==> config.mk <==
export PLATFORM = asap7
export DESIGN_NAME = ccff_bitstream_loader
export DESIGN_NICKNAME = d
export VERILOG_FILES = /design/src/rtl/ccff_loader_pkg.sv /design/src/rtl/ccff_piso_shifter.sv /design/src/rtl/ccff_bitstream_loader.sv
export SDC_FILE = /design/constraint.sdc
export NUM_CORES = 1
export LEC_CHECK = 0
export BUFFER_PORTS_ARGS = -buffer_cell BUFx2_ASAP7_75t_R
export CORE_ASPECT_RATIO = 1.5
export CORE_MARGIN = 1
export CORE_UTILIZATION = 50
export CORNER = BC
export DETAILED_ROUTE_END_ITERATION = 16
export PLACE_DENSITY = 0.81
export SLEW_MARGIN = 20
export SYNTH_ARGS = -nofsm -noshare
export SYNTH_HDL_FRONTEND = slang
export SYNTH_SLANG_ARGS = --single-unit
==> constraint.sdc <==
# times in ps, capacitances in fF
create_clock -name prog_clk -period 505 [get_ports prog_clk]
set_input_delay 50.5 -clock prog_clk [delete_from_list [all_inputs] [get_ports prog_clk]]
set_output_delay 50.5 -clock prog_clk [all_outputs]
set_load 1 [all_outputs]
==> src/rtl/ccff_loader_pkg.sv <==
// Shared types for the configuration-chain loader: FSM state encoding and a
// helper giving the start-to-done cycle count of one load.
package ccff_loader_pkg;

  localparam int unsigned STATE_W = 2;

  typedef enum logic [STATE_W-1:0] {
    IDLE  = 2'd0,
    LOAD  = 2'd1,
    SHIFT = 2'd2,
    DONE  = 2'd3
  } ccff_state_e;

  // Cycles from the start cycle to the done cycle with s_valid held high.
  function automatic int unsigned load_cycles(input int unsigned chain_len,
                                              input int unsigned word_w);
    return chain_len + (chain_len + word_w - 1) / word_w + 1;
  endfunction

endpackage

==> src/rtl/ccff_piso_shifter.sv <==
// Parallel-in/serial-out word register, MSB first, tracking how many bits of
// the current word are still to be shifted.
module ccff_piso_shifter #(
  parameter int unsigned WORD_W = 8
) (
  input  logic              clk,
  input  logic              rst_n,
  input  logic              load,
  input  logic              shift,
  input  logic [WORD_W-1:0] data,
  output logic              next_msb_c,
  output logic              empty,
  output logic              last_c
);

  localparam int unsigned WB_W = $clog2(WORD_W + 1);

  logic [WORD_W-1:0] sreg;
  logic [WORD_W-1:0] sreg_shl;
  logic [WB_W-1:0]   word_bits;

  assign sreg_shl = sreg << 1;

  always_ff @(posedge clk or negedge rst_n) begin
    if (!rst_n) begin
      sreg      <= '0;
      word_bits <= '0;
    end else if (load) begin
      sreg      <= data;
      word_bits <= WB_W'(WORD_W);
    end else if (shift && !empty) begin
      sreg      <= sreg_shl;
      word_bits <= word_bits - WB_W'(1);
    end
  end

  // Bit presented after the next shift; lets the caller register ccff_head.
  assign next_msb_c = sreg_shl[WORD_W-1];
  assign empty      = (word_bits == '0);
  assign last_c     = (word_bits == WB_W'(1));

endmodule

==> src/rtl/ccff_bitstream_loader.sv <==
// Serialises host configuration words onto the ccff chain head for exactly
// CHAIN_LEN shift cycles. Optional readback of the old chain: CCFF_READBACK_EN.
module ccff_bitstream_loader
  import ccff_loader_pkg::*;
#(
  parameter int unsigned CHAIN_LEN = 8,
  parameter int unsigned WORD_W    = 8
) (
  input  logic              prog_clk,
  input  logic              prog_rst_n,
  input  logic              start,
  input  logic [WORD_W-1:0] s_data,
  input  logic              s_valid,
  output logic              s_ready,
  output logic              ccff_head,
  output logic              ccff_shift_en,
  output logic              busy,
  output logic              done
`ifdef CCFF_READBACK_EN
  ,
  input  logic              ccff_tail,
  output logic [WORD_W-1:0] m_data,
  output logic              m_valid
`endif
);

  localparam int unsigned CNT_W = $clog2(CHAIN_LEN + 1);

  ccff_state_e      state;
  ccff_state_e      next_state;
  logic [CNT_W-1:0] bit_cnt;
  logic             accept_c;
  logic             shift_c;
  logic             last_bit_c;
  logic             word_last_c;
  logic             word_empty_c;
  logic             next_msb_c;
  logic             head_d;

  assign accept_c   = (state == LOAD) && s_valid;
  assign shift_c    = (state == SHIFT) && !word_empty_c;
  assign last_bit_c = (bit_cnt == CNT_W'(CHAIN_LEN - 1));

  ccff_piso_shifter #(
    .WORD_W (WORD_W)
  ) u_piso (
    .clk        (prog_clk),
    .rst_n      (prog_rst_n),
    .load       (accept_c),
    .shift      (shift_c),
    .data       (s_data),
    .next_msb_c (next_msb_c),
    .empty      (word_empty_c),
    .last_c     (word_last_c)
  );

  // Next state and the head bit to present during the following cycle.
  always_comb begin
    next_state = state;
    head_d     = 1'b0;
    case (state)
      IDLE: if (start) next_state = LOAD;
      LOAD: begin
        if (s_valid) begin
          next_state = SHIFT;
          head_d     = s_data[WORD_W-1];
        end
      end
      SHIFT: begin
        if (last_bit_c)       next_state = DONE;
        else if (word_last_c) next_state = LOAD;
        else                  head_d     = next_msb_c;
      end
      DONE:    next_state = IDLE;
      default: next_state = IDLE;
    endcase
  end

  always_ff @(posedge prog_clk or negedge prog_rst_n) begin
    if (!prog_rst_n) begin
      state         <= IDLE;
      s_ready       <= 1'b0;
      ccff_head     <= 1'b0;
      ccff_shift_en <= 1'b0;
      busy          <= 1'b0;
      done          <= 1'b0;
      bit_cnt       <= '0;
    end else begin
      state         <= next_state;
      s_ready       <= (next_state == LOAD);
      ccff_head     <= head_d;
      ccff_shift_en <= (next_state == SHIFT);
      busy          <= (next_state == LOAD) || (next_state == SHIFT);
      done          <= (next_state == DONE);
      if ((state == IDLE) && start) bit_cnt <= '0;
      else if (shift_c)             bit_cnt <= bit_cnt + CNT_W'(1);
    end
  end

`ifdef CCFF_READBACK_EN
  localparam int unsigned RB_W = $clog2(WORD_W + 1);

  logic [WORD_W-1:0] rb_reg;
  logic [WORD_W-1:0] rb_next_c;
  logic [RB_W-1:0]   rb_cnt;
  logic              rb_flush_c;

  assign rb_next_c  = WORD_W'({rb_reg, ccff_tail});
  assign rb_flush_c = (rb_cnt == RB_W'(WORD_W - 1)) || last_bit_c;

  // Collect the displaced chain bits; a short final word is left-aligned.
  always_ff @(posedge prog_clk or negedge prog_rst_n) begin
    if (!prog_rst_n) begin
      rb_reg  <= '0;
      rb_cnt  <= '0;
      m_data  <= '0;
      m_valid <= 1'b0;
    end else begin
      m_valid <= 1'b0;
      if (shift_c) begin
        if (rb_flush_c) begin
          m_valid <= 1'b1;
          m_data  <= rb_next_c << (RB_W'(WORD_W - 1) - rb_cnt);
          rb_reg  <= '0;
          rb_cnt  <= '0;
        end else begin
          rb_reg  <= rb_next_c;
          rb_cnt  <= rb_cnt + RB_W'(1);
        end
      end
    end
  end
`endif

endmodule

==> impl_metrics.json, run 1 <==
{
  "status": "finished clean",
  "power_density_nw_per_um2": 14200,
  "synth_comb_area_leader": "simple AND/OR/NAND/NOR gates",
  "fin_ws_ps": 315,
  "ios": 17,
  "final_antenna_net_count": 0,
  "ctsHtreeMaxLevel": 1,
  "syn-cell-area_um2": 16.7,
  "synthAdderAreaFrac": 0,
  "synthesis.instances": 111,
  "synth_compound_area_frac": 0.187,
  "track_usage": 0.0580,
  "drt_iter0_drc": 11,
  "final.min_clock_period_ps": 190,
  "drv_cap": 0,
  "wl_um": 264,
  "grt_pass1_wl_um": 451,
  "yosysWarnings": 1,
  "final_layout_size_suffix_gt1_frac": 0.277,
  "wl_per_cell_um": 1.33,
  "min_path_type": "input pin to async pin",
  "critPathLaunchType": "flop",
  "area_growth_pct": 21.2,
  "ys_types": 27,
  "ctsResizeCount": 0,
  "vdd_drop_max_uv": 4010,
  "cp_slowest_cell": "DFFASRHQNx1",
  "placed_area_um2": 19.8,
  "end_kind": "flop",
  "fin_skew_ps": 3.38,
  "grt_start_max_net_pins": 23,
  "numCtsBuffers": 3,
  "coreArea_um2": 31.3,
  "yosysTopAreaCellShare": 0.500,
  "insertion_delay_ps": 35,
  "place_congestion": 0.511,
  "fin_crit_sh": 0.375,
  "drc": 0,
  "final_max_slew_viol_count": 0,
  "yosysTopAreaCell": "DFFASRHQNx1",
  "ys_ff_latch": 22,
  "place_hpwl_um": 213,
  "dp_cells": 194,
  "cts_tree": "done",
  "numPortBuffers": 16,
  "cts-root-buf": "BUFx2",
  "wl_m3_um": 144,
  "overflow": 0,
  "syn_avg_cell_area_um2": 0.150,
  "first_global_vias": 1074,
  "postCtsHoldBufs": 0,
  "wl_m4_um": 20,
  "cts_setup_buffers": 0,
  "timing.hold.ws_ps": 20.5,
  "dp_slack_ps": 323,
  "critPathArrivalTime_ps": 212,
  "topRoutingLayerUsed": "M5",
  "die_y_um": 9.07,
  "setup_tns_ps": 0,
  "setup_viol": 0,
  "timing.fmax_mhz": 5270,
  "yosysSeqAreaShare": 0.500,
  "cts_buffer_depth": 2,
  "rows": 25,
  "cts_num_sinks": 22,
  "wl_m2_um": 87,
  "drt_pre_antenna_iters": 2,
  "hold_viol": 0,
  "die_area_um2": 60.9,
  "initial_core_util": 0.532,
  "drt-vias-per-instance": 5.43,
  "path_clk_slew_ps": 28,
  "dr_total_vias": 1075,
  "die_w_um": 6.71,
  "crit_fanout": 14,
  "worst_slew_pin_slew_ps": 74.7,
  "synthXorXnorAreaFrac": 0.00962,
  "stdcell_count": 198,
  "synthTopCellsByArea": "DFFASRHQNx1, AOI221x1, AND3x1",
  "worstSetupPathType": "flop to flop",
  "stdcell_area_um2": 20.2,
  "path_cells": "AND4x2 > NOR3x2 > OR3x4 > NAND2x1",
  "slowest_delay_ps": 59,
  "synth-simple-area-share": 0.216,
  "cp.required_ps": 527,
  "nNetsFinal": 161,
  "grt_setup_unrepaired": "no",
  "antenna_cells": 0,
  "max-slew-margin-rel": 0.767,
  "leakage_nw": 8.55
}
## through the flow
step | total power [mW] | util
after detailed placement | 0.253 | 0.632
after global placement | 0.249 | 0.632
after floorplan | 0.238 | -
after CTS | 0.288 | 0.644
after global routing | 0.297 | 0.644
final | 0.287 | 0.644
## per-layer routing
layer  global-route usage  vias up
M7                      0        -
M6                      0        0
M5                 0.0263        0
M4                 0.0165       12
M3                  0.128       53
M2                  0.110      584
M1                      -      426
## layout by cell type, fill, tap and decap left out, types with 2 or more instances in the layout
cell / instances
DFFASRHQNx1: 22
TIEHIx1: 22
INVx1: 20
BUFx2: 19
AND3x1: 11
AO21x1: 6
OAI21x1: 5
AOI221x1: 5
OR3x1: 4
NAND2x1: 4
AND2x2: 3
OA21x2: 3
NOR2x1: 3
OR2x2: 2
INVx2: 2
AND4x2: 2
OR4x2: 2
OR3x4: 2
AOI21x1: 2
OA211x2: 2
## sequential cells by signal, indices dropped and copies added, names as in the netlist
name / cells
u_piso.sreg: 7
s_ready: 1
ccff_shift_en: 1
done: 1
busy: 1
ccff_head: 1
u_piso.word_bits: 4
state: 2
bit_cnt: 4
## critical path, delay by kind of cell (launching register included)
family           cells  cell delay, ps
DFF                  1              59
and+or+nand+nor      4             115
## synthesized netlist by cell type
master	number
DFFASRHQNx1	22
INVx1	20
AND3x1	11
AO21x1	6
AOI221x1	5
OAI21x1	5
NAND2x1	4
OR3x1	4
AND2x2	3
BUFx3	3
NOR2x1	3
OA21x2	3
AND4x2	2
AOI21x1	2
INVx2	2
OA211x2	2
OR2x2	2
OR3x4	2
OR4x2	2
AND5x1	1
AO21x2	1
AO32x1	1
BUFx6f	1
NOR3x2	1
OR4x1	1
TIEHIx1	1
XNOR2x2	1
## path summary, 6_finish.rpt
path / from / to / slack, ps / cells after the start
max in group asynchronous: prog_rst_n / bit_cnt[1]$_DFFE_PN0P_ / 469 / 1
worst max register to register: u_piso.word_bits[2]$_DFFE_PN0P_ / bit_cnt[0]$_DFFE_PN0P_ / 315 / 4
min in group prog_clk: s_data[7] / ccff_head$_DFF_PN0_ / 23 / 2
worst min register to register: u_piso.sreg[2]$_DFFE_PN0P_ / u_piso.sreg[3]$_DFFE_PN0P_ / 42 / 1
worst min-delay path: prog_rst_n / ccff_shift_en$_DFF_PN0_ / 21 / 1
worst max-delay path: u_piso.word_bits[2]$_DFFE_PN0P_ / bit_cnt[0]$_DFFE_PN0P_ / 315 / 4
## cells by family after synthesis
family                    after synthesis
xor gates and xnor gates                1
and+or+nand+nor                        36
AOI/OAI and AO/OA                      25
other                                   1
DFF                                    22
buffers and inverters                  26
## area by class of cell
class / instances / area, um2
clock buffer: 4 / 0.394
fill: 168 / 11.2
inverter: 22 / 0.991
multi-input combinational: 62 / 6.88
sequential: 22 / 8.34
tap: 50 / 1.46
tie: 22 / 0.962
timing repair buffer: 16 / 1.17
## power by group
part	switching [mW]	internal [mW]	leakage, nW	total, mW
Clock	0.0195	0.0170	0.283	0.0365
Sequential	0.0256	0.0984	2.50	0.124
Combinational	0.0656	0.0611	5.77	0.127
Total	0.111	0.176	8.55	0.287
No activity file was read; power rests on OpenSTA's default activity.
==> inputs of run 2 (changes only) <==
ABC_AREA = 1   (was unset)
PLACE_DENSITY = 0.84   (was 0.81)
clock period = 160 ps   (was 505 ps; I/O delays follow)
==> impl_metrics.json, run 2 <==
{
  "yosysWarnings": 1,
  "ys_ff_latch": 22,
  "yosysTopAreaCellShare": 0.477,
  "final.min_clock_period_ps": 160,
  "min_path_type": "input pin to flop",
  "grt_pass1_wl_um": 502,
  "switching_power_mw": 0.500,
  "swShare": 0.427,
  "area_growth_pct": 37.5,
  "wl_per_cell_um": 1.21,
  "grt_start_max_net_pins": 23,
  "dp_slack_ps": 1.26,
  "grt_setup_unrepaired": "yes",
  "stdcell_count": 234,
  "final_antenna_net_count": 0,
  "dr_total_vias": 1191,
  "drt-vias-per-instance": 5.09,
  "drt_iter0_drc": 11,
  "rows": 26,
  "final_common_cell": "BUFx2",
  "drv_cap": 0,
  "initial_core_util": 0.524,
  "insertion_delay_ps": 35,
  "cp.required_ps": 182,
  "ys_async_sr_fraction": 1.00,
  "final_max_slew_viol_count": 0,
  "intPower_mw": 0.672,
  "syn-cell-area_um2": 17.5,
  "track_usage": 0.0623,
  "cts_tree": "done",
  "fin_ws_ps": 0.0308,
  "pwr-share-clk": 0.099,
  "critPathLaunchType": "flop",
  "status": "finished clean",
  "timing.hold.ws_ps": 3.75,
  "worst_path_most_repeated_cell": "NAND2x1",
  "total_power_mw": 1.17,
  "leakage_nw": 11.8,
  "syn_avg_cell_area_um2": 0.152,
  "fin_crit_sh": 1.00,
  "reg_top3": "u_piso.sreg: 7 flops, bit_cnt: 4 flops, u_piso.word_bits: 4 flops",
  "slowest_delay_ps": 56,
  "die_y_um": 9.24,
  "numCtsBuffers": 3,
  "ys_types": 29,
  "crit_buf_inv": 1,
  "overflow": 0,
  "path_cells": "INVx1 > NAND2x1 > NOR2x1 > NAND2x1 > AOI21x1 > XOR2x1",
  "place_hpwl_um": 218,
  "ctsHtreeMaxLevel": 1,
  "worstSetupPathType": "flop to flop",
  "hold_viol": 0,
  "place_congestion": 0.510,
  "cts-root-buf": "BUFx2",
  "synth_most_common_cell": "DFFASRHQNx1",
  "die_area_um2": 63.0,
  "drc": 0,
  "cp_slowest_cell": "DFFASRHQNx1",
  "critPathArrivalTime_ps": 182,
  "nNetsFinal": 195,
  "vdd_drop_max_uv": 15100,
  "seq_power_share": 0.310,
  "crit_family": "flip-flops",
  "numPortBuffers": 16,
  "final_layout_size_suffix_gt1_frac": 0.396,
  "power_density_nw_per_um2": 48800,
  "cts_buffer_depth": 2,
  "ys.flop_type": "DFFASRHQNx1",
  "yosysTopAreaCell": "DFFASRHQNx1",
  "cts_num_sinks": 22,
  "drt_pre_antenna_iters": 2,
  "register_area_um2": 8.34,
  "setup_viol": 0,
  "synthTopCellsByArea": "DFFASRHQNx1, OAI21x1, NOR2x1",
  "synthesis.instances": 115,
  "wl_um": 284,
  "fillers": 163,
  "timing.fmax_mhz": 6250,
  "multi_input_area_um2": 8.22,
  "end_kind": "flop",
  "die_w_um": 6.83,
  "ios": 17,
  "yosysSeqAreaShare": 0.477,
  "antenna_cells": 0,
  "fin_skew_ps": 2.92,
  "first_global_vias": 1211,
  "worst_slew_pin_slew_ps": 72.1,
  "max-slew-margin-rel": 0.775,
  "largest_register_ff_count": 7,
  "path_clk_slew_ps": 27,
  "crit_fanout": 4,
  "netlist_top_cells_count": "DFFASRHQNx1, INVx1, NOR2x1",
  "dp_cells": 217,
  "top_register": "u_piso.sreg",
  "comb_power_share": 0.591,
  "coreArea_um2": 33.4,
  "final_cell_mix": "BUFx2, DFFASRHQNx1, TIEHIx1"
}
## run 2: cell types whose count changed in the layout (fill, tap and decap cells not counted), moves of 6 or more
cell / previous run / this run
BUFx3: 0 / 15
BUFx2: 19 / 29
AND3x1: 11 / 1
NOR2x1: 3 / 12
NAND2x1: 4 / 10
OAI21x1: 5 / 11
INVx1: 20 / 13
AOI21x1: 2 / 8
## run 2: cell families (layout without fill, tap and decap cells)
kind of cell    after synthesis  count (layout)  synth area share
xor+xnor                      4               4            0.0376
other cells                   1              22           0.00250
flops                        22              22             0.477
buf+inv                      20              66            0.0668
compound gates               29              29             0.192
simple gates                 39              39             0.224
## run 2: power groups by stage
stage	combinational (mW)	clock, mW	sequential, mW
floorplan	0.477	0	0.382
global placement	0.626	0	0.369
detailed placement	0.634	0	0.371
CTS	0.669	0.117	0.365
global route	0.722	0.121	0.369
finish	0.693	0.116	0.363
## run 2: final cells by class
| cell class | instances | area share |
|---|---|---|
| multi-input cells | 72 | 0.342 |
| repair buffers | 44 | 0.151 |
| inverters | 18 | 0.0401 |
| tie cells | 22 | 0.0401 |
| well taps | 52 | 0.0631 |
| flip-flops and latches | 22 | 0.347 |
| clock buffers | 4 | 0.0164 |
## run 2: final timing paths
path                            cells after the start                            start                          to  slack (ps)
worst max-delay path                                6  u_piso.word_bits[0]$_DFFE_PN0P_              busy$_DFF_PN0_        0.03
worst min register to register                      1       u_piso.sreg[2]$_DFFE_PN0P_  u_piso.sreg[2]$_DFFE_PN0P_          41
min in group asynchronous                           3                       prog_rst_n      bit_cnt[0]$_DFFE_PN0P_          10
worst max register to register                      6  u_piso.word_bits[0]$_DFFE_PN0P_              busy$_DFF_PN0_        0.03
max in group asynchronous                           3                       prog_rst_n          state[0]$_DFF_PN0_         133
worst min-delay path                                4                        s_data[6]  u_piso.sreg[6]$_DFFE_PN0P_           4
## run 2: what timing repair did
action,CTS,global route
hold buffers,9,1
setup buffers,1,2
gates resized for setup,2,3
setup endpoints to repair,7,11
gates cloned,0,0
endpoints found under the hold margin,29,1
pin swaps,1,7
## run 2: stage by stage
step / TNS, ps / area (um2) / util
2_1_floorplan: 0 / 18.4 / -
6_report: 0 / 24.0 / 0.720
3_5_place_dp: 0 / 22.2 / 0.667
3_3_place_gp: 0 / 22.2 / 0.667
5_1_grt: -16.9 / 24.0 / 0.720
4_1_cts: 0 / 23.6 / 0.708
## run 2: worst min-delay path: cells and delay by family
kind	cells	cell delay (ps)
buffers and inverters	2	23
AOI/OAI and AO/OA	2	15
## run 2: routing by layer
layer	wire, um	vias to the layer above	track usage
M7	0	-	0
M6	0	0	0
M5	8	0	0.0228
M4	18	10	0.0156
M3	159	52	0.140
M2	98	657	0.120
M1	-	472	-
